$ cat src/rtl/bfly_pkg.sv
// Shared definitions for butterfly network stages: header field geometry and
// the statistics record kept by each egress port.
package bfly_pkg;

   // Widest port index the stats record can hold (networks up to 256 ports).
   localparam int STAT_DST_W = 8;

   function automatic int idx_w(input int n);
      return $clog2(n);
   endfunction

   function automatic int hdr_lsb(input int dw, input int n);
      return dw - idx_w(n);
   endfunction

   typedef struct packed {
      logic [15:0]           pkt_cnt;
      logic [7:0]            drop_cnt;
      logic                  err_misroute;
      logic [STAT_DST_W-1:0] err_dst;
   } stats_t;

endpackage

$ cat src/rtl/bfly_sync_fifo.sv
// Single-clock FIFO with wrap-bit pointers; head is read from registered storage
// and forced to zero while empty.
module bfly_sync_fifo #(
   parameter int WIDTH = 32,
   parameter int DEPTH = 4
) (
   input  logic             clk,
   input  logic             rst,
   input  logic             i_push,
   input  logic             i_pop,
   input  logic [WIDTH-1:0] i_data,
   output logic             o_full,
   output logic             o_empty,
   output logic [WIDTH-1:0] o_head
);

   localparam int AW = $clog2(DEPTH);

   logic [AW:0]      r_wr_ptr;
   logic [AW:0]      r_rd_ptr;
   logic [WIDTH-1:0] r_mem [DEPTH];
   logic             w_do_push;
   logic             w_do_pop;

   assign w_do_push = i_push & ~o_full;
   assign w_do_pop  = i_pop & ~o_empty;

   // Same slot index but opposite wrap bit means the writer is a full lap ahead.
   assign o_empty = (r_wr_ptr == r_rd_ptr);
   assign o_full  = (r_wr_ptr[AW] != r_rd_ptr[AW]) &&
                    (r_wr_ptr[AW-1:0] == r_rd_ptr[AW-1:0]);

   always_ff @(posedge clk) begin
      if (rst) begin
         r_wr_ptr <= '0;
         r_rd_ptr <= '0;
      end else begin
         if (w_do_push) r_wr_ptr <= r_wr_ptr + 1'b1;
         if (w_do_pop)  r_rd_ptr <= r_rd_ptr + 1'b1;
      end
   end

   always_ff @(posedge clk) begin
      if (w_do_push) r_mem[r_wr_ptr[AW-1:0]] <= i_data;
   end

   assign o_head = o_empty ? '0 : r_mem[r_rd_ptr[AW-1:0]];

endmodule

$ cat src/rtl/butterfly_egress_port.sv
// Egress stage for one butterfly output: checks the routed destination, strips the
// header, buffers payloads for the local consumer and keeps delivery/misroute stats.
module butterfly_egress_port
   import bfly_pkg::*;
#(
   parameter int DW      = 35,
   parameter int N       = 8,
   parameter int PORT_ID = 0,
   parameter int DEPTH   = 4
) (
   input  logic                       clk,
   input  logic                       rst,
   input  logic                       i_valid,
   output logic                       i_ready,
   input  logic [DW-1:0]              i_data,
   output logic                       o_valid,
   input  logic                       o_ready,
   output logic [hdr_lsb(DW,N)-1:0]   o_data,
   input  logic                       clr_stats,
   output logic [15:0]                pkt_cnt,
   output logic [7:0]                 drop_cnt,
   output logic                       err_misroute,
   output logic [idx_w(N)-1:0]        err_dst
);

   localparam int IW = idx_w(N);
   localparam int PW = hdr_lsb(DW, N);
   localparam logic [IW-1:0] MY_IDX = IW'(PORT_ID);

   logic [IW-1:0] w_dst;
   logic [PW-1:0] w_payload;
   logic          w_accept;
   logic          w_push;
   logic          w_misroute;
   logic          w_pop;
   logic          w_full;
   logic          w_empty;
   stats_t        r_stats;

   assign w_dst     = i_data[DW-1 -: IW];
   assign w_payload = i_data[PW-1:0];

   // Misrouted flits are still accepted so they cannot block the network port.
   assign i_ready    = ~w_full & ~rst;
   assign w_accept   = i_valid & i_ready;
   assign w_push     = w_accept & (w_dst == MY_IDX);
   assign w_misroute = w_accept & (w_dst != MY_IDX);
   assign o_valid    = ~w_empty;
   assign w_pop      = o_valid & o_ready;

   bfly_sync_fifo #(
      .WIDTH (PW),
      .DEPTH (DEPTH)
   ) u_fifo (
      .clk     (clk),
      .rst     (rst),
      .i_push  (w_push),
      .i_pop   (w_pop),
      .i_data  (w_payload),
      .o_full  (w_full),
      .o_empty (w_empty),
      .o_head  (o_data)
   );

   // A clear wins over any increment or capture landing in the same cycle.
   always_ff @(posedge clk) begin
      if (rst || clr_stats) begin
         r_stats <= '0;
      end else begin
         if (w_pop && (r_stats.pkt_cnt != 16'hFFFF))
            r_stats.pkt_cnt <= r_stats.pkt_cnt + 16'd1;
         if (w_misroute) begin
            if (r_stats.drop_cnt != 8'hFF)
               r_stats.drop_cnt <= r_stats.drop_cnt + 8'd1;
            r_stats.err_misroute <= 1'b1;
            if (!r_stats.err_misroute)
               r_stats.err_dst <= STAT_DST_W'(w_dst);
         end
      end
   end

   assign pkt_cnt      = r_stats.pkt_cnt;
   assign drop_cnt     = r_stats.drop_cnt;
   assign err_misroute = r_stats.err_misroute;
   assign err_dst      = IW'(r_stats.err_dst);

endmodule

$ cat config.mk
export PLATFORM = ihp-sg13g2
export DESIGN_NAME = butterfly_egress_port
export DESIGN_NICKNAME = d
export VERILOG_FILES = /design/src/rtl/bfly_pkg.sv /design/src/rtl/bfly_sync_fifo.sv /design/src/rtl/butterfly_egress_port.sv
export SDC_FILE = /design/constraint.sdc
export NUM_CORES = 1
export LEC_CHECK = 0
export BUFFER_PORTS_ARGS = -buffer_cell sg13g2_buf_2
export CORE_MARGIN = 20
export CORE_UTILIZATION = 50
export DETAILED_ROUTE_END_ITERATION = 12
export PLACE_DENSITY_LB_ADDON = 0.05
export SYNTH_ARGS = -nofsm -noshare
export SYNTH_HDL_FRONTEND = slang
export SYNTH_HIERARCHICAL = 1
export SYNTH_SLANG_ARGS = --single-unit
$ cat constraint.sdc
create_clock -name clk -period 2.3 [get_ports clk]
set_input_delay 0.69 -clock clk [delete_from_list [all_inputs] [get_ports clk]]
set_output_delay 0.69 -clock clk [all_outputs]
set_load 0.02 [all_outputs]
=== Word-level counts from Yosys, hierarchy flattened ===
Memories as Yosys holds them, arrays and structs flattened. A register that Yosys moved wholly into a read port is not among the register bits.
Cells that the tools add are included.

* Register bits after elaboration: 34
* RAM bits: 128
* Memories kept: 1

* Add/subtract/negate cells: 4
* Equality and inequality tests: 5
* Mux-type cells: 5
* Bitwise logic cells: 11
* Reductions and logical operators: 7

{| class="wikitable"
|+ Memory list
! name !! words !! bits a word !! rd ports !! clocked after memory_dff !! wr ports !! RTL line !! source
|-
| u_fifo.r_mem || 4 || 32 || 1 || 1 || 1 || bfly_sync_fifo.sv:21 || <nowiki>logic [WIDTH-1:0] r_mem [DEPTH];</nowiki>
|}

{| class="wikitable"
|+ Operators with widths
! cell !! number
|-
| 32-bit 2-to-1 mux || 1
|-
| 16-bit by 1-bit adder with 16-bit output (second input constant) || 1
|-
| 16-bit != test (second input constant) || 1
|-
| 8-bit by 1-bit adder with 8-bit output (second input constant) || 1
|-
| 8-bit != test (second input constant) || 1
|-
| 1-bit bitwise AND || 7
|-
| 3-bit by 1-bit adder with 3-bit output (second input constant) || 2
|-
| 2-bit 2-to-1 mux || 2
|-
| 1-bit NOT || 4
|-
| 2-bit AND reduction || 2
|-
| 3-bit == test || 1
|-
| 3-bit zero test || 1
|-
| 3-bit nonzero test || 1
|-
| 2-bit == test || 1
|-
| 1-bit logical AND || 2
|-
| 1-bit 2-to-1 mux || 2
|-
| 1-bit logical OR || 1
|-
| 1-bit != test || 1
|}

=== Logic depth before layout (Yosys ltp) ===
Gate-level depths: netlist of run 1.

* Depth after elaboration: 9
* Mapped depth: 12
* Depth with buffers taken out: 8

=== Modules after synthesis ===
Netlist of run 1, hierarchy kept.

{| class="wikitable"
|+ Modules (own cells, without submodules)
! module !! instances !! cells each !! area an instance (sq um) !! seq. area each (sq um)
|-
| bfly_sync_fifo || 1 || 394 || 11222.1 || 6662.5
|-
| butterfly_egress_port || 1 || 181 || 2817.8 || 1371.7
|}

=== Least setup slack after synthesis of run 1 ===
Ideal clock, no wire load.

* Kind: input to register
* From: input rst
* To: memory u_fifo.r_mem[2][10]
* Library setup time: 122 ps
* Arrival time: 1766 ps
* Data required time: 2178 ps
* Setup slack: 412 ps
* Cell stages on the path: 7
* Path buffers: 1
* Cells stage by stage: or2_1 > inv_1 > and3_1 > inv_1 > nor4_2 > buf_8 > mux2_1

* Word-level cells in the longest chain between the ends: 7

{| class="wikitable"
|+ Ends and longest elaborated chain
! element !! RTL line !! source
|-
| from (decl) || butterfly_egress_port.sv:12 || <nowiki>input logic rst,</nowiki>
|-
| 1-bit NOT || butterfly_egress_port.sv:44 || <nowiki>assign i_ready = ~w_full & ~rst;</nowiki>
|-
| 1-bit bitwise AND || butterfly_egress_port.sv:44 ||
|-
| net i_ready || butterfly_egress_port.sv:14 || <nowiki>output logic i_ready,</nowiki>
|-
| 1-bit bitwise AND || butterfly_egress_port.sv:45 || <nowiki>assign w_accept = i_valid & i_ready;</nowiki>
|-
| 1-bit bitwise AND || butterfly_egress_port.sv:46 || <nowiki>assign w_push = w_accept & (w_dst == MY_IDX);</nowiki>
|-
| net w_push || butterfly_egress_port.sv:33 || <nowiki>logic w_push;</nowiki>
|-
| 1-bit bitwise AND || bfly_sync_fifo.sv:25 || <nowiki>assign w_do_push = i_push & ~o_full;</nowiki>
|-
| 1-bit 2-to-1 mux || bfly_sync_fifo.sv:44 || <nowiki>if (w_do_push) r_mem[r_wr_ptr[AW-1:0]] <= i_data;</nowiki>
|-
| 1-bit 2-to-1 mux (not written as such) || bfly_sync_fifo.sv:44 ||
|-
| to (decl) || bfly_sync_fifo.sv:21 ||
|}

The timed path passes the listed nets, and every way through them passes these cells.

==> results of run 1 <==
report_power, final:
| part | switching, mW | internal, mW |
|---|---|---|
| Clock | 0.930 | 2.07 |
| Sequential | 0.0518 | 4.06 |
| Combinational | 0.126 | 0.201 |
| Total | 1.11 | 6.33 |
through the flow:
step           instances  power, mW  util [%]
2_1_floorplan        737       4.37         -
3_3_place_gp         846       4.45      59.3
3_5_place_dp         846       4.47      59.3
4_1_cts              899       7.47      65.0
5_1_grt              900       7.65      65.0
6_report             900       7.43      65.0
metal layers:
metal | vias to the layer above | share of wire, % | track usage, %
Metal5 | - | 0 | 0
Metal4 | 0 | 0.74 | 0
Metal2 | 2239 | 56 | 19.6
Metal1 | 2718 | - | -
Metal3 | 38 | 43 | 12.3
worst paths after layout:
path	endpoint	from
setup reg to reg	u_fifo/r_mem[2][1]$_DFFE_PP_	u_fifo/r_wr_ptr[0]$_SDFFE_PP0P_
hold / removal	err_dst[1]$_SDFFE_PP0P_	err_dst[1]$_SDFFE_PP0P_
setup / recovery	o_data[18]	register
hold reg to reg	err_dst[1]$_SDFFE_PP0P_	err_dst[1]$_SDFFE_PP0P_
layout by cell type (no fill, tap or decap), types with 6 or more instances in the layout:
| cell type | Yosys | routed |
|---|---|---|
| buf_2 | 9 | 113 |
| nor3_1 | 19 | 19 |
| inv_1 | 19 | 23 |
| and2_1 | 37 | 37 |
| mux4_1 | 32 | 32 |
| nor2_1 | 16 | 16 |
| nand4_1 | 6 | 6 |
| buf_1 | 19 | 30 |
| a21oi_1 | 24 | 24 |
| buf_16 | 0 | 16 |
| or3_1 | 6 | 6 |
| nand2_1 | 13 | 13 |
| mux2_1 | 136 | 136 |
| tiehi | 2 | 164 |
| o21ai_1 | 14 | 14 |
| buf_8 | 5 | 34 |
| nand3_1 | 12 | 12 |
| dfrbpq_1 | 164 | 164 |
state kept, by name, summed over array words and instances, names as in the netlist, named ones only:
signal           flops
err_misroute         1
pkt_cnt             16
u_fifo/r_rd_ptr      3
err_dst              3
u_fifo/r_mem       128
drop_cnt             8
u_fifo/r_wr_ptr      3
cell type report:
class	instances	share of cell area, %
clock buffers	49	8.52
flip-flops and latches	164	45.5
repair buffers	146	7.34
tie cells	164	6.74
multi-input cells	354	31.2
inverters	19	0.586
clock inverters	4	0.123
repair_timing:
action | 4_1_cts | 5_1_grt
setup buffers | 0 | 1
endpoints found under the setup margin | 0 | 24
resized for setup | 0 | 1
worst reg2reg max path: stages (launching register included):
cell      delay [ns]
dfrbpq_1        0.23
xnor2_1         0.13
and3_1          0.17
or2_1           0.16
inv_1           0.06
and3_1          0.15
inv_1           0.09
nor4_2          0.17
buf_8           0.13
buf_1           0.23
mux2_1          0.22
cells by family (layout without fill, tap and decap cells):
kind of cell,after synthesis,count (layout),synth area share (%)
multiplexers,170,170,26.5
XOR/XNOR,4,4,0.414
flip-flops,164,164,57.2
AO/OA/AOI/OAI,40,40,2.65
buffers and inverters,55,218,3.45
other,2,164,0.103
AND/OR/NAND/NOR,140,140,9.61
==> qor.yml, run 1 <==
status: "complete, but fails checks"
failed_checks: "fanout limit"
synthesis.yosys.warnings: 4
max_stage_delay_ns: 0.38
numClockSinks: 164
synthesis.area_per_instance_um2: 24.4
synth.cell_area_um2: 14000
die_y_um: 208
whs_path_depth: 2
clock_tree.buffer_depth: 3
hold_slack_ns: 0.312
worst_ep_arrival_time_ns: 1.49
coreArea_um2: 27200
timing.critical_path.cells: "buf_1 > mux4_1 > and2_1 > buf_2"
layout-drive-gt1-share_pct: 19.4
wl_metal3_um: 10600
nWellTaps: 0
grt-ovfl-total: 0
timing.critical_path.from_type: "register"
clock-root-buffer: "buf_8"
ys_ff_latch: 164
final_nets: 938
global_routing_usage_summed_across_all_routing_layers_pct: 7.77
clkSlewWorstSetupHoldPaths_ns: 0.03
static_leakage_nw: 710
max_freq_ghz: 0.459
timing.reg2reg.worst_path_depth: 10
worst_path_dominant_cell_family: "flip-flops"
preCtsSetupSlack_ns: 0.199
first_global_vias: 5593
grt_pass1_wl_um: 38100
metal2_wire_length_um: 13800
io_buffers: 101
r2r_setup_slack_ns: 0.46
multi_input_area_um2: 5510
end_kind: "output port"
hold_path_class: "reg -> reg"
tritoncts: "built"
worst-endpoint-required_ns: 1.61
synth.top_cell.area_share_pct: 57.2
fp-row-count: 43
fillerInstances: 1284
most_used_standard_cell_by_instance_count_after_synthesis: "dfrbpq_1"
synth_seq_area_share_pct: 57.2
yosys-top-cells-count: "164 x dfrbpq_1, 136 x mux2_1, 37 x and2_1"
maximum_number_of_pins_on_one_net_before_global_route_repair: 17
critPathMaxFanout: 8
io_count: 102
drv_slew: 0
routabilityCongestion: 0.510
worst-path-stages: 4
first_drt_iteration_drcs: 176
report.final.hold_viol_count: 0
die_w_um: 208
pins_over_their_fanout_limit: 1
ff_latch_area_um2: 8030
antenna_cells: 0
post_drt_via_cell_ratio: 5.55
initial_antenna_violation_count: 0
drc_violations_left: 0
drt_pre_antenna_iters: 4
ys_dominant_reg_cell: "dfrbpq_1"
syn-instance-count: 575
syn_to_layout_area_delta_pct: 25.8
crit_path_top_delay_cell: "dfrbpq_1"
finalInstanceArea_um2: 17700
vias: 4995
worst_clock_skew_ns: 0.00835
worstMarginPinSlew_ns: 0.504
maxCapViolCount: 0
finalWorstPathRequiredPeriod_ns: 2.18
fin_ws_ns: 0.120
worst_skew_pair.late_latency_ns: 0.37
routed-wl-metal4_um: 183
numCtsBuffers: 49
grt_setup_unrepaired: "false"
fin_setup_tns_ns: 0
setup_viol_count_final: 0
cts_hold_buf: 0
slew_headroom_pct: 79.9
starting_density_pct: 51.7
ys_top_cells_by_area: "dfrbpq_1 57%, mux2_1 18%, mux4_1 8.7%"
synth_area_leader_cell: "dfrbpq_1"
type_of_the_setup_path_with_the_least_slack: "reg -> out"
antenna_left: 0
synth.lib_cells_used.distinct: 36
critPathBufInv: 2
period_share_pct: 94.8
dp.final_hpwl_um: 18700
die_area_um2: 43100
cellPowerDensity_nw_per_um2: 421
wl_per_cell_um: 27.3
peakVddDrop_uv: 9880
postRouteWirelength_um: 24600
cts.htree.levels: 5
dpl_cell_area_um2: 16100
Note: power is estimated with default switching activity, not from simulation.
==> inputs of run 2 (changes only) <==
clock period = 1.8 ns   (was 2.3 ns; I/O delays follow)
==> qor.yml, run 2 (synthesis gave the netlist of run 1 again) <==
status: "complete, but fails checks"  # unchanged
failed_checks: "fanout limit"  # unchanged
grt_setup_unrepaired: "true"  # was false
clock-root-buffer: "buf_8"  # unchanged
grt_use_metal4_pct: 0  # unchanged
worstMarginPinSlew_ns: 0.414  # was 0.504 ns
routabilityCongestion: 0.513  # was 0.510
worst-endpoint-required_ns: 1.26  # was 1.61 ns
drt_pre_antenna_iters: 4  # unchanged
vias: 5188  # was 4,995
end_kind: "output port"  # unchanged
postRouteWirelength_um: 24800  # was 24,600 µm
die_w_um: 208  # unchanged
global_routing_usage_summed_across_all_routing_layers_pct: 7.87  # was 7.77%
maxCapViolCount: 0  # unchanged
power_frac_seq_pct: 55.2  # was 55.3%
initial_antenna_violation_count: 0  # unchanged
clkSlewWorstSetupHoldPaths_ns: 0.02  # was 0.03 ns
power_switching_share_pct: 15.0  # was 14.9%
instances_no_fill: 919  # was 900
portion_of_total_power_attributed_to_combinational_logic_pct: 4.6  # was 4.4%
report.final.hold_viol_count: 0  # unchanged
fillerInstances: 1200  # was 1,284
power.share.clock_pct: 40.2  # was 40.3%
busiest_layer: "Metal2"  # unchanged
drc_violations_left: 0  # unchanged
dp.final_hpwl_um: 18700  # about the same
critPathMaxFanout: 8  # unchanged
slew_headroom_pct: 83.5  # was 79.9%
first_global_vias: 5618  # was 5,593
whs_path_depth: 1  # was 2
layout-drive-gt1-share_pct: 23.0  # was 19.4%
internal_pwr_total_mw: 8.10  # was 6.33 mW
fp-row-count: 43  # unchanged
layout.cells.most_common: "tiehi"
critical_path.reg2reg.endpoint: "u_fifo/r_mem[0][27]$_DFFE_PP_"  # was u_fifo/r_mem[2][1]$_DFFE_PP_
totalPowerFinal_mw: 9.53  # was 7.43 mW
timing.rr.start: "u_fifo/r_wr_ptr[2]$_SDFFE_PP0P_"  # was u_fifo/r_wr_ptr[0]$_SDFFE_PP0P_
antenna_cells: 0  # unchanged
syn_to_layout_area_delta_pct: 31.3  # was 25.8%
clock_tree.buffer_depth: 3  # unchanged
type_of_the_setup_path_with_the_least_slack: "reg -> out"  # unchanged
preCtsSetupSlack_ns: -0.0822  # was 0.199 ns
timing.critical_path.from_type: "register"  # unchanged
static_leakage_nw: 693  # was 710 nW
nWellTaps: 0  # unchanged
grt-ovfl-total: 0  # unchanged
die_area_um2: 43100  # unchanged
starting_density_pct: 51.7  # unchanged
numClockSinks: 164  # unchanged
setup_viol_count_final: 0  # unchanged
hold_slack_ns: 0.315  # was 0.312 ns
finalWorstPathRequiredPeriod_ns: 1.76
cellPowerDensity_nw_per_um2: 517  # was 421 nW/µm²
metal3_routing_resource_usage_after_global_routing_pct: 12.2  # was 12.3%
max_freq_ghz: 0.570
timing.reg2reg.worst_path_depth: 10  # unchanged
layout_common_cells: "164 x tiehi, 157 x dfrbpq_1, 136 x mux2_1"  # was 164 x dfrbpq_1, 164 x tiehi, 136 x mux2_1
dp.cells: 857  # was 846
final_nets: 957  # was 938
wl_per_cell_um: 27.0  # was 27.3 µm
hold_path.startpoint: "u_fifo/r_mem[1][8]$_DFFE_PP_"  # was err_dst[1]$_SDFFE_PP0P_
worst_ep_arrival_time_ns: 1.22  # was 1.49 ns
first_drt_iteration_drcs: 188  # was 176
worst_skew_pair.late_latency_ns: 0.37  # about the same
pins_over_their_fanout_limit: 1  # unchanged
max_reg_flops: 128  # unchanged
whs_endpoint: "u_fifo/r_mem[1][8]$_DFFE_PP_"  # was err_dst[1]$_SDFFE_PP0P_
r2r_setup_slack_ns: 0.11  # was 0.46 ns
maximum_number_of_pins_on_one_net_before_global_route_repair: 17  # unchanged
hold_path_class: "reg -> reg"  # unchanged
worst_clock_skew_ns: 0.00747  # was 0.00835 ns
io_buffers: 101  # unchanged
cts.htree.levels: 5  # unchanged
numCtsBuffers: 49  # unchanged
fin_setup_tns_ns: 0  # unchanged
tritoncts: "built"  # unchanged
period_share_pct: 97.5
peakVddDrop_uv: 5610  # was 9880 µV
power.switching_mw: 1.42  # was 1.11 mW
gr-usage-metal2_pct: 20.2  # was 19.6%
coreArea_um2: 27200  # unchanged
drv_slew: 0  # unchanged
grt_pass1_wl_um: 38600  # was 38,100 µm
post_drt_via_cell_ratio: 5.65  # was 5.55
io_count: 102  # unchanged
die_y_um: 208  # unchanged
cts_hold_buf: 0  # unchanged
fin_ws_ns: 0.0444  # was 0.120 ns
antenna_left: 0  # unchanged
## run 2: changes by cell type in the layout (fill, tap and decap cells not counted), moves of 7 or more
| cell | before | now |
|---|---|---|
| buf_8 | 34 | 62 |
| buf_2 | 113 | 97 |
| and2_1 | 37 | 29 |
| and2_2 | 0 | 8 |
| dfrbpq_1 | 164 | 157 |
| dfrbpq_2 | 0 | 7 |
## run 2: timing repair
item                                    in CTS  in global routing
endpoints found under the setup margin      33                 33
resized for setup                           28                 35
pin swaps                                    2                  4
setup buffers                                5                  4
## run 2: routing by layer
layer	wire [µm]	share of wire, %
Metal2	13800	55
Metal3	10700	43
Metal4	392	1.6
Metal5	9	0.036
## run 2: area by class of cell
cell class                 instances  area (µm²)  area share, %
sequential                       164        8050           43.7
clock buffer                      49        1500           8.16
timing repair buffer             165        2040           11.1
tie                              164        1190           6.46
inverter                          19         105          0.571
multi-input combinational        354        5520           30.0
clock inverter                     4        21.8          0.118
## run 2: critical path: stages (launching register included)
cell	delay (ns)
dfrbpq_2	0.20
xnor2_1	0.10
nand3_1	0.10
buf_4	0.11
buf_16	0.09
buf_16	0.08
and2_1	0.07
buf_2	0.10
## run 2: how the worst max path moves through the flow
| stage | from | end | depth (start not counted) |
|---|---|---|---|
| 3_5_place_dp | rst | u_fifo/r_mem[0][3]$_DFFE_PP_ | 8 |
| 4_1_cts | register | o_data[9] | 5 |
| 2_1_floorplan | rst | u_fifo/r_mem[2][10]$_DFFE_PP_ | 7 |
| 3_3_place_gp | rst | u_fifo/r_mem[3][3]$_DFFE_PP_ | 9 |
| 6_report | u_fifo/r_rd_ptr[2]$_SDFFE_PP0P_ | o_data[6] | 7 |
| 5_1_grt | u_fifo/r_rd_ptr[1]$_SDFFE_PP0P_ | o_data[2] | 7 |
## run 2: through the flow
step           util (%)  cell area, µm²
4_1_cts            66.5           18000
2_1_floorplan         -           15200
3_5_place_dp       60.1           16300
5_1_grt            67.9           18400
3_3_place_gp       60.1           16300
6_report           67.9           18400
## run 2: power by group through the flow
stage	registers (mW)	logic (mW)	clock network (mW)
2_1_floorplan	5.27	0.312	0
5_1_grt	5.27	0.477	4.06
4_1_cts	5.26	0.420	3.88
3_3_place_gp	5.29	0.403	0
6_report	5.26	0.436	3.83
3_5_place_dp	5.30	0.411	0
